## src/rtl/count_mon_pkg.sv

```systemverilog
// count_mon_pkg: state encoding and default widths shared by the count sequence monitor.
package count_mon_pkg;
    typedef enum logic [1:0] {
        ST_IDLE  = 2'd0,
        ST_TRACK = 2'd1,
        ST_FAULT = 2'd2
    } state_t;
    localparam int DEF_WIDTH  = 4;
    localparam int DEF_WRAP_W = 8;
endpackage

```

## src/rtl/sat_counter.sv

```systemverilog
// sat_counter: up counter that sticks at its maximum value; reset > clr > inc.
module sat_counter #(
    parameter int W = 8
) (
    input  logic         clk,
    input  logic         reset,
    input  logic         clr,
    input  logic         inc,
    output logic [W-1:0] q
);
    always_ff @(posedge clk) begin
        if (reset || clr) q <= '0;
        else if (inc && !(&q)) q <= q + 1'b1;
    end
endmodule

```

## src/rtl/count_seq_monitor.sv

```systemverilog
// count_seq_monitor: checks that a sampled counter advances by exactly one each valid cycle,
// latching the first violation and counting clean wrap-arounds.
module count_seq_monitor
    import count_mon_pkg::*;
#(
    parameter int WIDTH  = DEF_WIDTH,
    parameter int WRAP_W = DEF_WRAP_W
) (
    input  logic              clk,
    input  logic              reset,
    input  logic              count_valid,
    input  logic [WIDTH-1:0]  count_in,
    input  logic              clear,
    output logic              wrap_pulse,
    output logic [WRAP_W-1:0] wrap_count,
    output logic              err,
    output logic [WIDTH-1:0]  err_expected,
    output logic [WIDTH-1:0]  err_actual,
    output logic [1:0]        state
);
    state_t           r_state, w_next;
    logic [WIDTH-1:0] r_prev, w_expected;
    logic             r_wrap_pulse, r_err, w_load, w_wrap, w_fault;
    logic [WIDTH-1:0] r_err_exp, r_err_act;
    always_comb begin
        w_next     = ST_IDLE;
        w_load     = 1'b0;
        w_wrap     = 1'b0;
        w_fault    = 1'b0;
        w_expected = r_prev + 1'b1;
        case (r_state)
            ST_IDLE: begin
                w_next = count_valid ? ST_TRACK : ST_IDLE;
                w_load = count_valid;
            end
            ST_TRACK: begin
                if (count_valid && count_in == w_expected) begin
                    w_next = ST_TRACK;
                    w_load = 1'b1;
                    w_wrap = &r_prev;
                end else if (count_valid) begin
                    w_next  = ST_FAULT;
                    w_fault = 1'b1;
                end
            end
            ST_FAULT: w_next = ST_FAULT;
            default:  w_next = ST_IDLE;
        endcase
    end
    // prev survives clear; IDLE reloads it on the next valid sample anyway
    always_ff @(posedge clk) begin
        if (reset) begin
            r_state      <= ST_IDLE;
            r_prev       <= '0;
            r_wrap_pulse <= 1'b0;
            r_err        <= 1'b0;
            r_err_exp    <= '0;
            r_err_act    <= '0;
        end else if (clear) begin
            r_state      <= ST_IDLE;
            r_wrap_pulse <= 1'b0;
            r_err        <= 1'b0;
            r_err_exp    <= '0;
            r_err_act    <= '0;
        end else begin
            r_state      <= w_next;
            r_wrap_pulse <= w_wrap;
            if (w_load) r_prev <= count_in;
            if (w_fault) begin
                r_err     <= 1'b1;
                r_err_exp <= w_expected;
                r_err_act <= count_in;
            end
        end
    end
    sat_counter #(.W(WRAP_W)) u_wraps (
        .clk   (clk),
        .reset (reset),
        .clr   (clear),
        .inc   (w_wrap),
        .q     (wrap_count)
    );
    assign wrap_pulse   = r_wrap_pulse;
    assign err          = r_err;
    assign err_expected = r_err_exp;
    assign err_actual   = r_err_act;
    assign state        = r_state;
endmodule

```

## config.mk

```make
export PLATFORM = asap7
export DESIGN_NAME = count_seq_monitor
export DESIGN_NICKNAME = d
export VERILOG_FILES = /design/src/rtl/count_mon_pkg.sv /design/src/rtl/sat_counter.sv /design/src/rtl/count_seq_monitor.sv
export SDC_FILE = /design/constraint.sdc
export NUM_CORES = 1
export LEC_CHECK = 0
export ABC_AREA = 1
export BUFFER_PORTS_ARGS = -buffer_cell BUFx4_ASAP7_75t_R
export CAP_MARGIN = 20
export CORE_MARGIN = 0.5
export CORE_UTILIZATION = 35
export CORNER = BC
export DETAILED_ROUTE_END_ITERATION = 16
export SYNTH_ARGS = -nofsm -noshare
export SYNTH_HDL_FRONTEND = slang
export SYNTH_SLANG_ARGS = --single-unit
export TNS_END_PERCENT = 30
```

## constraint.sdc

```tcl
# times in ps, capacitances in fF
create_clock -name clk -period 462 [get_ports clk]
set_clock_uncertainty 20 [all_clocks]
set_input_delay 92.4 -clock clk [delete_from_list [all_inputs] [get_ports clk]]
set_output_delay 92.4 -clock clk [all_outputs]
set_load 2 [all_outputs]
```

==> qor.txt, run 1 <==
Setup WS pre-CTS: 181.9 ps
crit path capture type: register
GPL Wtd Cong: 0.4913
run status: finished clean
Hold Path Class: reg -> reg
max_cap viols: 0
CTS tree: done
Starting Density: 35.56%
Reg-to-Reg Start: u_wraps.q[0]$_SDFFE_PP0P_
flop-to-flop setup slack: 198 ps
post-synth cell types: 24
Mapped Avg Cell Area: 0.1254 um2
Post-CTS Setup Bufs: 0
FF-to-FF End: u_wraps.q[0]$_SDFFE_PP0P_
CP Buf/Inv Count: 1
Worst path max stage delay: 52 ps
Post-CTS Resized: 0
post-DR vias/cell: 5.585
Remaining DRCs: 0
first-pass GRT wire length: 635 um
area grow syn2layout: 17.81%
fmax: 3.793 GHz
Required @ worst endpoint: 478 ps
WP depth: 8
total congestion overflow: 0
# hold bufs at CTS: 0
crit-path max FO: 8
Power Density: 5297 nW/um2
slowest cell on the critical path: DFFHQNx1
number of global-route vias before repair: 1438
Max Buffers Root-to-Sink: 2
worst hold margin: 17.74 ps
IO Pins: 28
leakage dissipation: 16.29 nW
Die Y: 9.164 um
M4 WL post-DR: 13 um
Clock transition at path regs: 31 ps
via count: 1508
Clock Sinks: 24
Port Buf Inserts: 27
worst-margin pin slew: 119.7 ps
R2R cell count: 8
final worst slack: 198.4 ps
# setup viols final: 0
Crit path max-delay family: simple AND/OR/NAND/NOR gates
DR iter-0 viols: 27
Finished Core Util: 41.89%
WL M3: 156 um
RSZ-0062 raised after global routing: false
die area: 83.98 um2
Syn Nets: 194
WL M2: 179 um
CP startpoint kind: register
Worst Setup SP: u_wraps.q[0]$_SDFFE_PP0P_
core box area: 65.61 um2
Clock Latency Late Sink: 38 ps
register area share after synthesis: 30.00%
DP Wirelength: 288.8 um
NumNets Final: 219
Total Routed Length: 362 um
Die Wd: 9.164 um
Slew Limit Headroom: 62.58%
WS Path Type: reg -> reg
Antenna diodes: 0
worst path cell trace: NOR2x1 > AND3x1 > NAND2x1 > NOR2x1 > AND3x1 > INVx2 > NAND3x1 > AOI21x1
fin crit period: 263.6 ps
clk root buf: BUFx2
Cells after Synth: 186
H-Tree Depth: 1
1st-pass router iterations: 2
synth warn: 1
Worst Path Arrival: 280 ps
Final Hold Viols: 0
Total Neg Setup Slack: 0 ps
Post-Syn Area: 23.33 um2
CTS buffer count: 3
Site Rows: 30
Tot GR Track Use: 5.730%
fraction of final layout cells sized beyond drive strength 1: 28.57%
pin count of the biggest net entering global routing: 18
Tcrit/Tclk final: 57.06%
CP endpoint: u_wraps.q[0]$_SDFFE_PP0P_
FF+latch count, synth: 24
maximum VDD drop: 1.069 mV
ANT nets after route: 0
WL per Instance: 1.341 um
Max Slew Vio Count: 0
[cells in the final DEF, fill, tap and decap left out, drive strengths merged]
| cell | n |
|---|---|
| INV | 36 |
| BUF | 31 |
| AOI21 | 28 |
| DFFHQN | 24 |
| NOR2 | 19 |
| OAI21 | 18 |
| NAND3 | 14 |
| NAND2 | 11 |
| AO21 | 8 |
| XOR2 | 6 |
| AND3 | 6 |
| AND2 | 4 |
| OA21 | 3 |
| XNOR2 | 1 |
| NOR3 | 1 |
[synth_stat cells, drive strengths merged]
cell / instances / area (um2)
INV: 36 / 1.750
OAI21: 18 / 2.100
NOR2: 19 / 1.837
AO21: 8 / 0.6998
AND3: 6 / 0.5395
NAND2: 11 / 1.137
AND2: 4 / 0.3499
OA21: 3 / 0.3062
NAND3: 14 / 2.245
NOR3: 1 / 0.2916
XNOR2: 1 / 0.1604
AOI21: 28 / 3.266
DFFHQN: 24 / 6.998
XOR2: 6 / 0.9623
BUF: 7 / 0.6853
[routing by layer]
| layer | GRT usage, % | share of wire (%) |
|---|---|---|
| M2 | 15.06 | 49 |
| M3 | 9.676 | 43 |
| M4 | 1.248 | 3.6 |
| M5 | 2.152 | 3.6 |
| M6 | 0 | 0 |
| M7 | 0 | 0 |
[final cells by class]
cell class | count | area [um2]
Clock buffer | 4 | 0.3353
Multi-Input combinational cell | 119 | 13.89
Sequential cell | 24 | 6.998
Tap cell | 60 | 1.750
Inverter | 36 | 1.750
Fill cell | 362 | 38.13
Timing Repair Buffer | 27 | 2.756
[where the power goes]
| group | total (mW) | switching [mW] | internal (mW) | leakage (nW) |
|---|---|---|---|---|
| logic | 0.0242 | 0.0153 | 0.00882 | 12.1 |
| registers | 0.0814 | 0.00195 | 0.0795 | 3.95 |
| clock network | 0.0400 | 0.0259 | 0.0141 | 0.217 |
| total | 0.146 | 0.0432 | 0.102 | 16.3 |
[worst min path at each step]
| stage | end | start | cells after the start |
|---|---|---|---|
| floorplan | u_wraps.q[7]$_SDFFE_PP0P_ | u_wraps.q[7]$_SDFFE_PP0P_ | 1 |
| finish | u_wraps.q[7]$_SDFFE_PP0P_ | u_wraps.q[7]$_SDFFE_PP0P_ | 1 |
| global route | u_wraps.q[7]$_SDFFE_PP0P_ | u_wraps.q[7]$_SDFFE_PP0P_ | 1 |
| CTS | u_wraps.q[7]$_SDFFE_PP0P_ | u_wraps.q[7]$_SDFFE_PP0P_ | 1 |
| global placement | u_wraps.q[7]$_SDFFE_PP0P_ | u_wraps.q[7]$_SDFFE_PP0P_ | 1 |
| detailed placement | u_wraps.q[7]$_SDFFE_PP0P_ | u_wraps.q[7]$_SDFFE_PP0P_ | 1 |
[registers in the layout, indices dropped and copies added, names as in the netlist]
| signal | cells |
|---|---|
| err_actual | 4 |
| wrap_pulse | 1 |
| r_prev | 4 |
| err | 1 |
| u_wraps.q | 8 |
| err_expected | 4 |
| state | 2 |
[metrics by stage]
stage | instances | power [mW] | instance area (um2)
finish | 270 | 0.1456 | 27.48
global route | 270 | 0.1494 | 27.48
global placement | 266 | 0.1089 | 27.15
CTS | 270 | 0.1461 | 27.48
detailed placement | 266 | 0.1088 | 27.15
floorplan | 186 | 0.1045 | 23.33
[logic make-up after synthesis]
family	synth area share, %
flops	30.00
buf+inv	10.44
simple gates	27.44
xor+xnor	4.813
compound gates	27.31
Note: power is estimated with default switching activity, not from simulation.
==> run 2, diff against run 1 <==
==> constraint.sdc (replaced) <==
# times in ps, capacitances in fF
create_clock -name clk -period 250 [get_ports clk]
set_clock_uncertainty 20 [all_clocks]
set_input_delay 50 -clock clk [delete_from_list [all_inputs] [get_ports clk]]
set_output_delay 50 -clock clk [all_outputs]
set_load 2 [all_outputs]
==> run 2 against run 1 <==
  * Register-to-register slack worse by 190 ps
  * Via count is 1.5% higher
  * Sequential cell count stayed put
  * Count of clock-buffer cells in the layout stayed put
  * Non-clock buffer count is 11 higher
  * Hold slack worse by 15 ps
  * Global-route usage is 0.051 points lower
==> qor.txt, run 2 (synthesis results as in run 1) <==
# fillers: 341 (-5.8%)
Die Wd: 9.164 um (unchanged)
DR iter-0 viols: 27 (unchanged)
core box area: 65.61 um2 (unchanged)
Required @ worst endpoint: 258 ps (-221 ps)
placed cell count: 277 (+4.1%)
crit-path max FO: 8 (unchanged)
leakage dissipation: 17.71 nW (+8.7%)
GR Util M2: 14.18% (-0.88 points)
Final Power: 272.3 uW (+87%)
ANT nets after route: 0 (unchanged)
post-DR vias/cell: 5.448 (-2.4%)
Starting Density: 35.56% (unchanged)
die area: 83.98 um2 (unchanged)
Slew Limit Headroom: 83.19% (+21 points)
Finished Core Util: 43.44% (+1.6 points)
Clock Latency Late Sink: 37 ps (about the same)
RSZ-0062 raised after global routing: false
FF-to-FF End: u_wraps.q[0]$_SDFFE_PP0P_
crit path capture type: register
Total Neg Setup Slack: 0 ps (unchanged)
area grow syn2layout: 22.19%
IO Pins: 28 (unchanged)
Pint: 192.2 uW (+88%)
most used routing layer: M2
Max Buffers Root-to-Sink: 2 (unchanged)
fin crit period: 237.8 ps (-25.82 ps)
run status: finished clean
Power Density: 9553 nW/um2 (+80%)
worst-margin pin slew: 53.79 ps (-65.94 ps)
commonest non-fill, non-tap cell in the layout: INVx1
first-pass GRT wire length: 631 um (-0.63%)
via count: 1531 (+1.5%)
Post-CTS Setup Bufs: 0 (unchanged)
Worst Path Arrival: 245 ps (-35 ps)
clk root buf: BUFx2
Final Hold Viols: 0 (unchanged)
P_sw: 80.11 uW (+86%)
Tot GR Track Use: 5.679% (-0.051 points)
DP Wirelength: 295.1 um (+2.2%)
total congestion overflow: 0 (unchanged)
most frequent cells in the layout: INVx1 (29), AOI21x1 (28), BUFx4 (27)
pin count of the biggest net entering global routing: 14 (-4)
fin cells: 281 (+4.1%)
CTS tree: done
Die Y: 9.164 um (unchanged)
flop-to-flop setup slack: 12 ps (-186 ps)
M4 GRT Util: 1.152% (-0.096 points)
Site Rows: 30 (unchanged)
GR Util M3: 10.23% (+0.55 points)
WL per Instance: 1.256 um (-6.3%)
Max Slew Vio Count: 0 (unchanged)
H-Tree Depth: 1 (unchanged)
# setup viols final: 0 (unchanged)
CP endpoint: u_wraps.q[0]$_SDFFE_PP0P_
Clock transition at path regs: 32 ps (about the same)
# hold bufs at CTS: 0 (unchanged)
Post-CTS Resized: 0 (unchanged)
switch share: 29.42% (-0.22 points)
fraction of final layout cells sized beyond drive strength 1: 32.13% (+3.6 points)
CTS buffer count: 3 (unchanged)
Tcrit/Tclk final: 95.12% (+38 points)
Antenna diodes: 0 (unchanged)
CP startpoint kind: register
Port Buf Inserts: 27 (unchanged)
sequential power share: 54.8% (-1.1 points)
Remaining DRCs: 0 (unchanged)
Hold Path Class: in -> reg
Clock Sinks: 24 (unchanged)
R2R cell count: 11 (+3)
GPL Wtd Cong: 0.5059 (+3.0%)
NumNets Final: 230 (+5.0%)
Reg-to-Reg Start: r_prev[1]$_SDFFE_PP0P_
WS Path Type: reg -> reg
Worst Setup SP: r_prev[1]$_SDFFE_PP0P_
max_cap viols: 0 (unchanged)
Total Routed Length: 353 um (-2.5%)
Biggest register: u_wraps.q
max FFs per register: 8 (unchanged)
Comb power frac: 18.1% (+1.5 points)
1st-pass router iterations: 3 (+1)
number of global-route vias before repair: 1480 (+2.9%)
fmax: 4.205 GHz (+11%)
clock share of power: 27.1% (-0.4 points)
maximum VDD drop: 2.167 mV (+100%)
==> run 2: through the flow <==
stage               hold WS (ps)  instance area [um2]  setup WS, ps
finish                     2.842                28.50         12.19
detailed placement         16.82                28.17         10.74
CTS                        2.466                28.50         12.37
floorplan                  15.37                23.33         16.92
global placement           16.13                28.17         11.46
global route               2.230                28.50         3.876
==> run 2: cell type report <==
cell class                 instances  area [um2]  share of cell area, %
sequential                        24       6.998                  24.55
inverter                          36       1.750                  6.138
multi-input combinational        119       13.89                  48.75
timing repair buffer              38       3.776                  13.25
clock buffer                       4      0.3353                  1.176
tap                               60       1.750                  6.138
==> run 2: layer usage <==
metal	wire (um)	vias up
M1	-	661
M4	18	19
M5	12	0
M2	160	796
M7	0	-
M3	162	55
M6	0	0
==> run 2: worst min-delay path by stage <==
stage / slack, ps / end / cells past startpoint / start
3_3_place_gp: 16 / u_wraps.q[7]$_SDFFE_PP0P_ / 1 / u_wraps.q[7]$_SDFFE_PP0P_
3_5_place_dp: 17 / u_wraps.q[7]$_SDFFE_PP0P_ / 1 / u_wraps.q[7]$_SDFFE_PP0P_
4_1_cts: 2 / r_prev[2]$_SDFFE_PP0P_ / 2 / reset
6_report: 3 / r_prev[0]$_SDFFE_PP0P_ / 2 / reset
5_1_grt: 2 / r_prev[0]$_SDFFE_PP0P_ / 2 / reset
2_1_floorplan: 15 / u_wraps.q[7]$_SDFFE_PP0P_ / 1 / u_wraps.q[7]$_SDFFE_PP0P_
==> run 2: critical path, stage by stage, from the launching register on <==
cell,delay [ps]
DFFHQNx1,61
NOR2x2,23
NAND2x2,12
NAND2x1,13
BUFx3,16
AOI21x1,7
NOR2x1,9
NOR2x1,11
NAND3x1,9
BUFx3,22
OAI21x1,11
AOI21x1,8
==> run 2: power by group through the flow <==
| stage | sequential, mW | clock, mW | combinational (mW) |
|---|---|---|---|
| 6_report | 0.149 | 0.0738 | 0.0493 |
| 5_1_grt | 0.149 | 0.0778 | 0.0520 |
| 4_1_cts | 0.149 | 0.0749 | 0.0498 |
| 3_5_place_dp | 0.155 | 0 | 0.0498 |
| 3_3_place_gp | 0.155 | 0 | 0.0499 |
| 2_1_floorplan | 0.154 | 0 | 0.0386 |
==> run 3, diff against run 2 <==
--- a/config.mk
+++ b/config.mk
@@ -5,13 +5,13 @@
 export SDC_FILE = /design/constraint.sdc
 export NUM_CORES = 1
 export LEC_CHECK = 0
-export ABC_AREA = 1
 export BUFFER_PORTS_ARGS = -buffer_cell BUFx4_ASAP7_75t_R
 export CAP_MARGIN = 20
 export CORE_MARGIN = 0.5
 export CORE_UTILIZATION = 35
 export CORNER = BC
 export DETAILED_ROUTE_END_ITERATION = 16
+export SKIP_CTS_REPAIR_TIMING = 1
 export SYNTH_ARGS = -nofsm -noshare
 export SYNTH_HDL_FRONTEND = slang
 export SYNTH_SLANG_ARGS = --single-unit
==> run 3 against run 2 <==
  * Via count fell by 0.33%
  * Cell count fell by 12%
  * Power rose by 0.42%
  * Hold slack improved by 6.3 ps
==> qor.txt, run 3 <==
Adder-Cell Fraction of Synth Area: 0% (unchanged)
Final Hold Viols: 0 (unchanged)
Slew Limit Headroom: 81.70% (-1.5 points)
post-synth cell types: 36 (+50%)
clk root buf: BUFx2
most frequent cells in the layout: INVx1 (29), BUFx4 (27), DFFHQNx1 (24)
Clock Latency Late Sink: 36 ps (about the same)
Reg-to-Reg Start: r_prev[1]$_SDFFE_PP0P_
flop-to-flop setup slack: 14 ps (+2 ps)
Synth area leader: DFFHQNx1
FF-to-FF End: err_actual[3]$_SDFFE_PP0P_
Finished Core Util: 44.03% (+0.59 points)
Hold Path Class: in -> reg
Max Slew Vio Count: 0 (unchanged)
Port Buf Inserts: 27 (unchanged)
number of global-route vias before repair: 1458 (-1.5%)
DR iter-0 viols: 37 (+37%)
Die Wd: 8.793 um (-4.0%)
Power Density: 10640 nW/um2 (+11%)
post-synthesis simple-gate area fraction: 26.34% (-1.1 points)
# setup viols final: 0 (unchanged)
ANT nets after route: 0 (unchanged)
dominant cells by area after synthesis: DFFHQNx1 (33%), INVx1 (6.0%), AOI211x1 (5.8%)
Starting Density: 36.41% (+0.86 points)
Antenna diodes: 0 (unchanged)
Post-Syn Area: 21.26 um2 (-8.9%)
commonest non-fill, non-tap cell in the layout: INVx1
pin count of the biggest net entering global routing: 14 (unchanged)
top-count cell post-synth: INVx1
Mapped Avg Cell Area: 0.1329 um2 (+5.9%)
fraction of final layout cells sized beyond drive strength 1: 36.32% (+4.2 points)
total congestion overflow: 0 (unchanged)
WS Path Type: reg -> reg
1st-pass router iterations: 3 (unchanged)
Max Buffers Root-to-Sink: 2 (unchanged)
Remaining DRCs: 0 (unchanged)
core box area: 58.38 um2 (-11%)
run status: finished clean
Clock transition at path regs: 31 ps (about the same)
complex-gate fraction of the synthesized area: 26.82% (-0.49 points)
final worst slack: 14.35 ps (+2.159 ps)
CTS tree: done
NumNets Final: 199 (-13%)
Tot GR Track Use: 6.580% (+0.90 points)
hold_sp: reset
worst-margin pin slew: 58.56 ps (+4.766 ps)
synth warn: 1 (unchanged)
maximum VDD drop: 2.835 mV (+31%)
Required @ worst endpoint: 257 ps (about the same)
Commonest cells post-synth: INVx1 (29), DFFHQNx1 (24), AND3x1 (12)
worst hold margin: 9.184 ps (+6.342 ps)
first-pass GRT wire length: 655 um (+3.8%)
worst hold stages: 2 (unchanged)
via count: 1526 (-0.33%)
Worst Path Arrival: 242 ps (-3 ps)
register area share after synthesis: 32.92% (+2.9 points)
RSZ-0062 raised after global routing: false
fmax: 4.244 GHz (+0.92%)
Die Y: 8.793 um (-4.0%)
Biggest register: u_wraps.q
fin crit period: 235.6 ps (-2.159 ps)
IO Pins: 28 (unchanged)
Clock Sinks: 24 (unchanged)
XOR/XNOR Fraction of Synth Area: 3.086% (-1.7 points)
WL per Instance: 1.589 um (+27%)
Syn Nets: 168 (-13%)
CP startpoint kind: register
die area: 77.32 um2 (-7.9%)
leakage dissipation: 15.49 nW (-13%)
max_cap viols: 0 (unchanged)
CTS buffer count: 3 (unchanged)
Total Neg Setup Slack: 0 ps (unchanged)
crit-path max FO: 12 (+4)
H-Tree Depth: 1 (unchanged)
Synth Flop Type: DFFHQNx1
Site Rows: 28 (-6.7%)
crit path capture type: register
placed cell count: 242 (-13%)
Cells after Synth: 160 (-14%)
DP Wirelength: 311.7 um (+5.6%)
Endpoint, Worst Hold: r_prev[2]$_SDFFE_PP0P_
FF+latch count, synth: 24 (unchanged)
post-synth top area share: 32.92% (+2.9 points)
fin cells: 246 (-12%)
ys async rst share: 0% (unchanged)
post-DR vias/cell: 6.203 (+14%)
Tcrit/Tclk final: 94.26% (-0.86 points)
Setup WS pre-CTS: 3.707 ps (-7.028 ps)
Total Routed Length: 391 um (+11%)
GPL Wtd Cong: 0.5181 (+2.4%)
max FFs per register: 8 (unchanged)
R2R cell count: 7 (-4)
area grow syn2layout: 20.92%
largest family of logic cells by synthesized area: compound AO/OA/AOI/OAI gates
run 3: changes by cell type after synthesis, moves of 5 or more:
cell,delta
OA211x2,+7
OR3x1,+7
OAI21x1,-15
AOI211x1,+7
AOI221x1,+5
NAND3x1,-14
AND3x1,+7
INVx2,-5
NOR2x1,-10
AOI21x1,-25
run 3: kinds of logic (layout without fill, tap and decap cells):
family          Yosys count  in the layout
compound gates           38             38
xor+xnor                  4              4
buf+inv                  38             68
flops                    24             24
simple gates             56             56
run 3: worst max path at each step:
stage                     depth (start not counted)              startpoint  slack, ps                         end
after floorplan                                   6  r_prev[1]$_SDFFE_PP0P_         25   u_wraps.q[2]$_SDFFE_PP0P_
after global placement                            6             count_in[3]          6   u_wraps.q[2]$_SDFFE_PP0P_
after detailed placement                          6             count_in[3]          4   u_wraps.q[2]$_SDFFE_PP0P_
after CTS                                         7  r_prev[1]$_SDFFE_PP0P_         14  err_actual[1]$_SDFFE_PP0P_
after global routing                              6  r_prev[1]$_SDFFE_PP0P_          7      r_prev[0]$_SDFFE_PP0P_
final                                             7  r_prev[1]$_SDFFE_PP0P_         14  err_actual[3]$_SDFFE_PP0P_
run 3: metal layers:
| layer | up-vias | wire [um] | GRT usage, % |
|---|---|---|---|
| M2 | 785 | 166 | 16.17 |
| M5 | 0 | 11 | 1.853 |
| M7 | - | 0 | 0 |
| M1 | 623 | - | - |
| M6 | 0 | 0 | 0 |
| M3 | 101 | 181 | 12.29 |
| M4 | 17 | 32 | 1.666 |
run 3: critical path: stages, from the launching register on:
cell      delay (ps)
DFFHQNx1          61
OR3x2             38
NOR3x1            13
BUFx3             16
NOR3x2            19
BUFx3             23
OA211x2           23
AOI211x1          11
run 3: final cells by class:
cell class	instances	area [um2]
inverters	29	1.268
repair buffers	35	3.514
fillers	310	32.67
flip-flops and latches	24	6.998
clock buffers	4	0.3353
multi-input cells	98	11.96
well taps	56	1.633
run 3: metrics by stage:
step / power [mW] / area [um2]
floorplan: 0.1982 / 21.26
global placement: 0.2062 / 25.37
detailed placement: 0.2068 / 25.37
CTS: 0.2749 / 25.70
global route: 0.2810 / 25.70
finish: 0.2734 / 25.70
run 3: where the power goes:
part | switching (mW) | leakage, nW | internal (mW)
Combinational | 0.0281 | 11.3 | 0.0216
Clock | 0.0462 | 0.217 | 0.0261
Sequential | 0.00398 | 3.95 | 0.147
Total | 0.0783 | 15.5 | 0.195
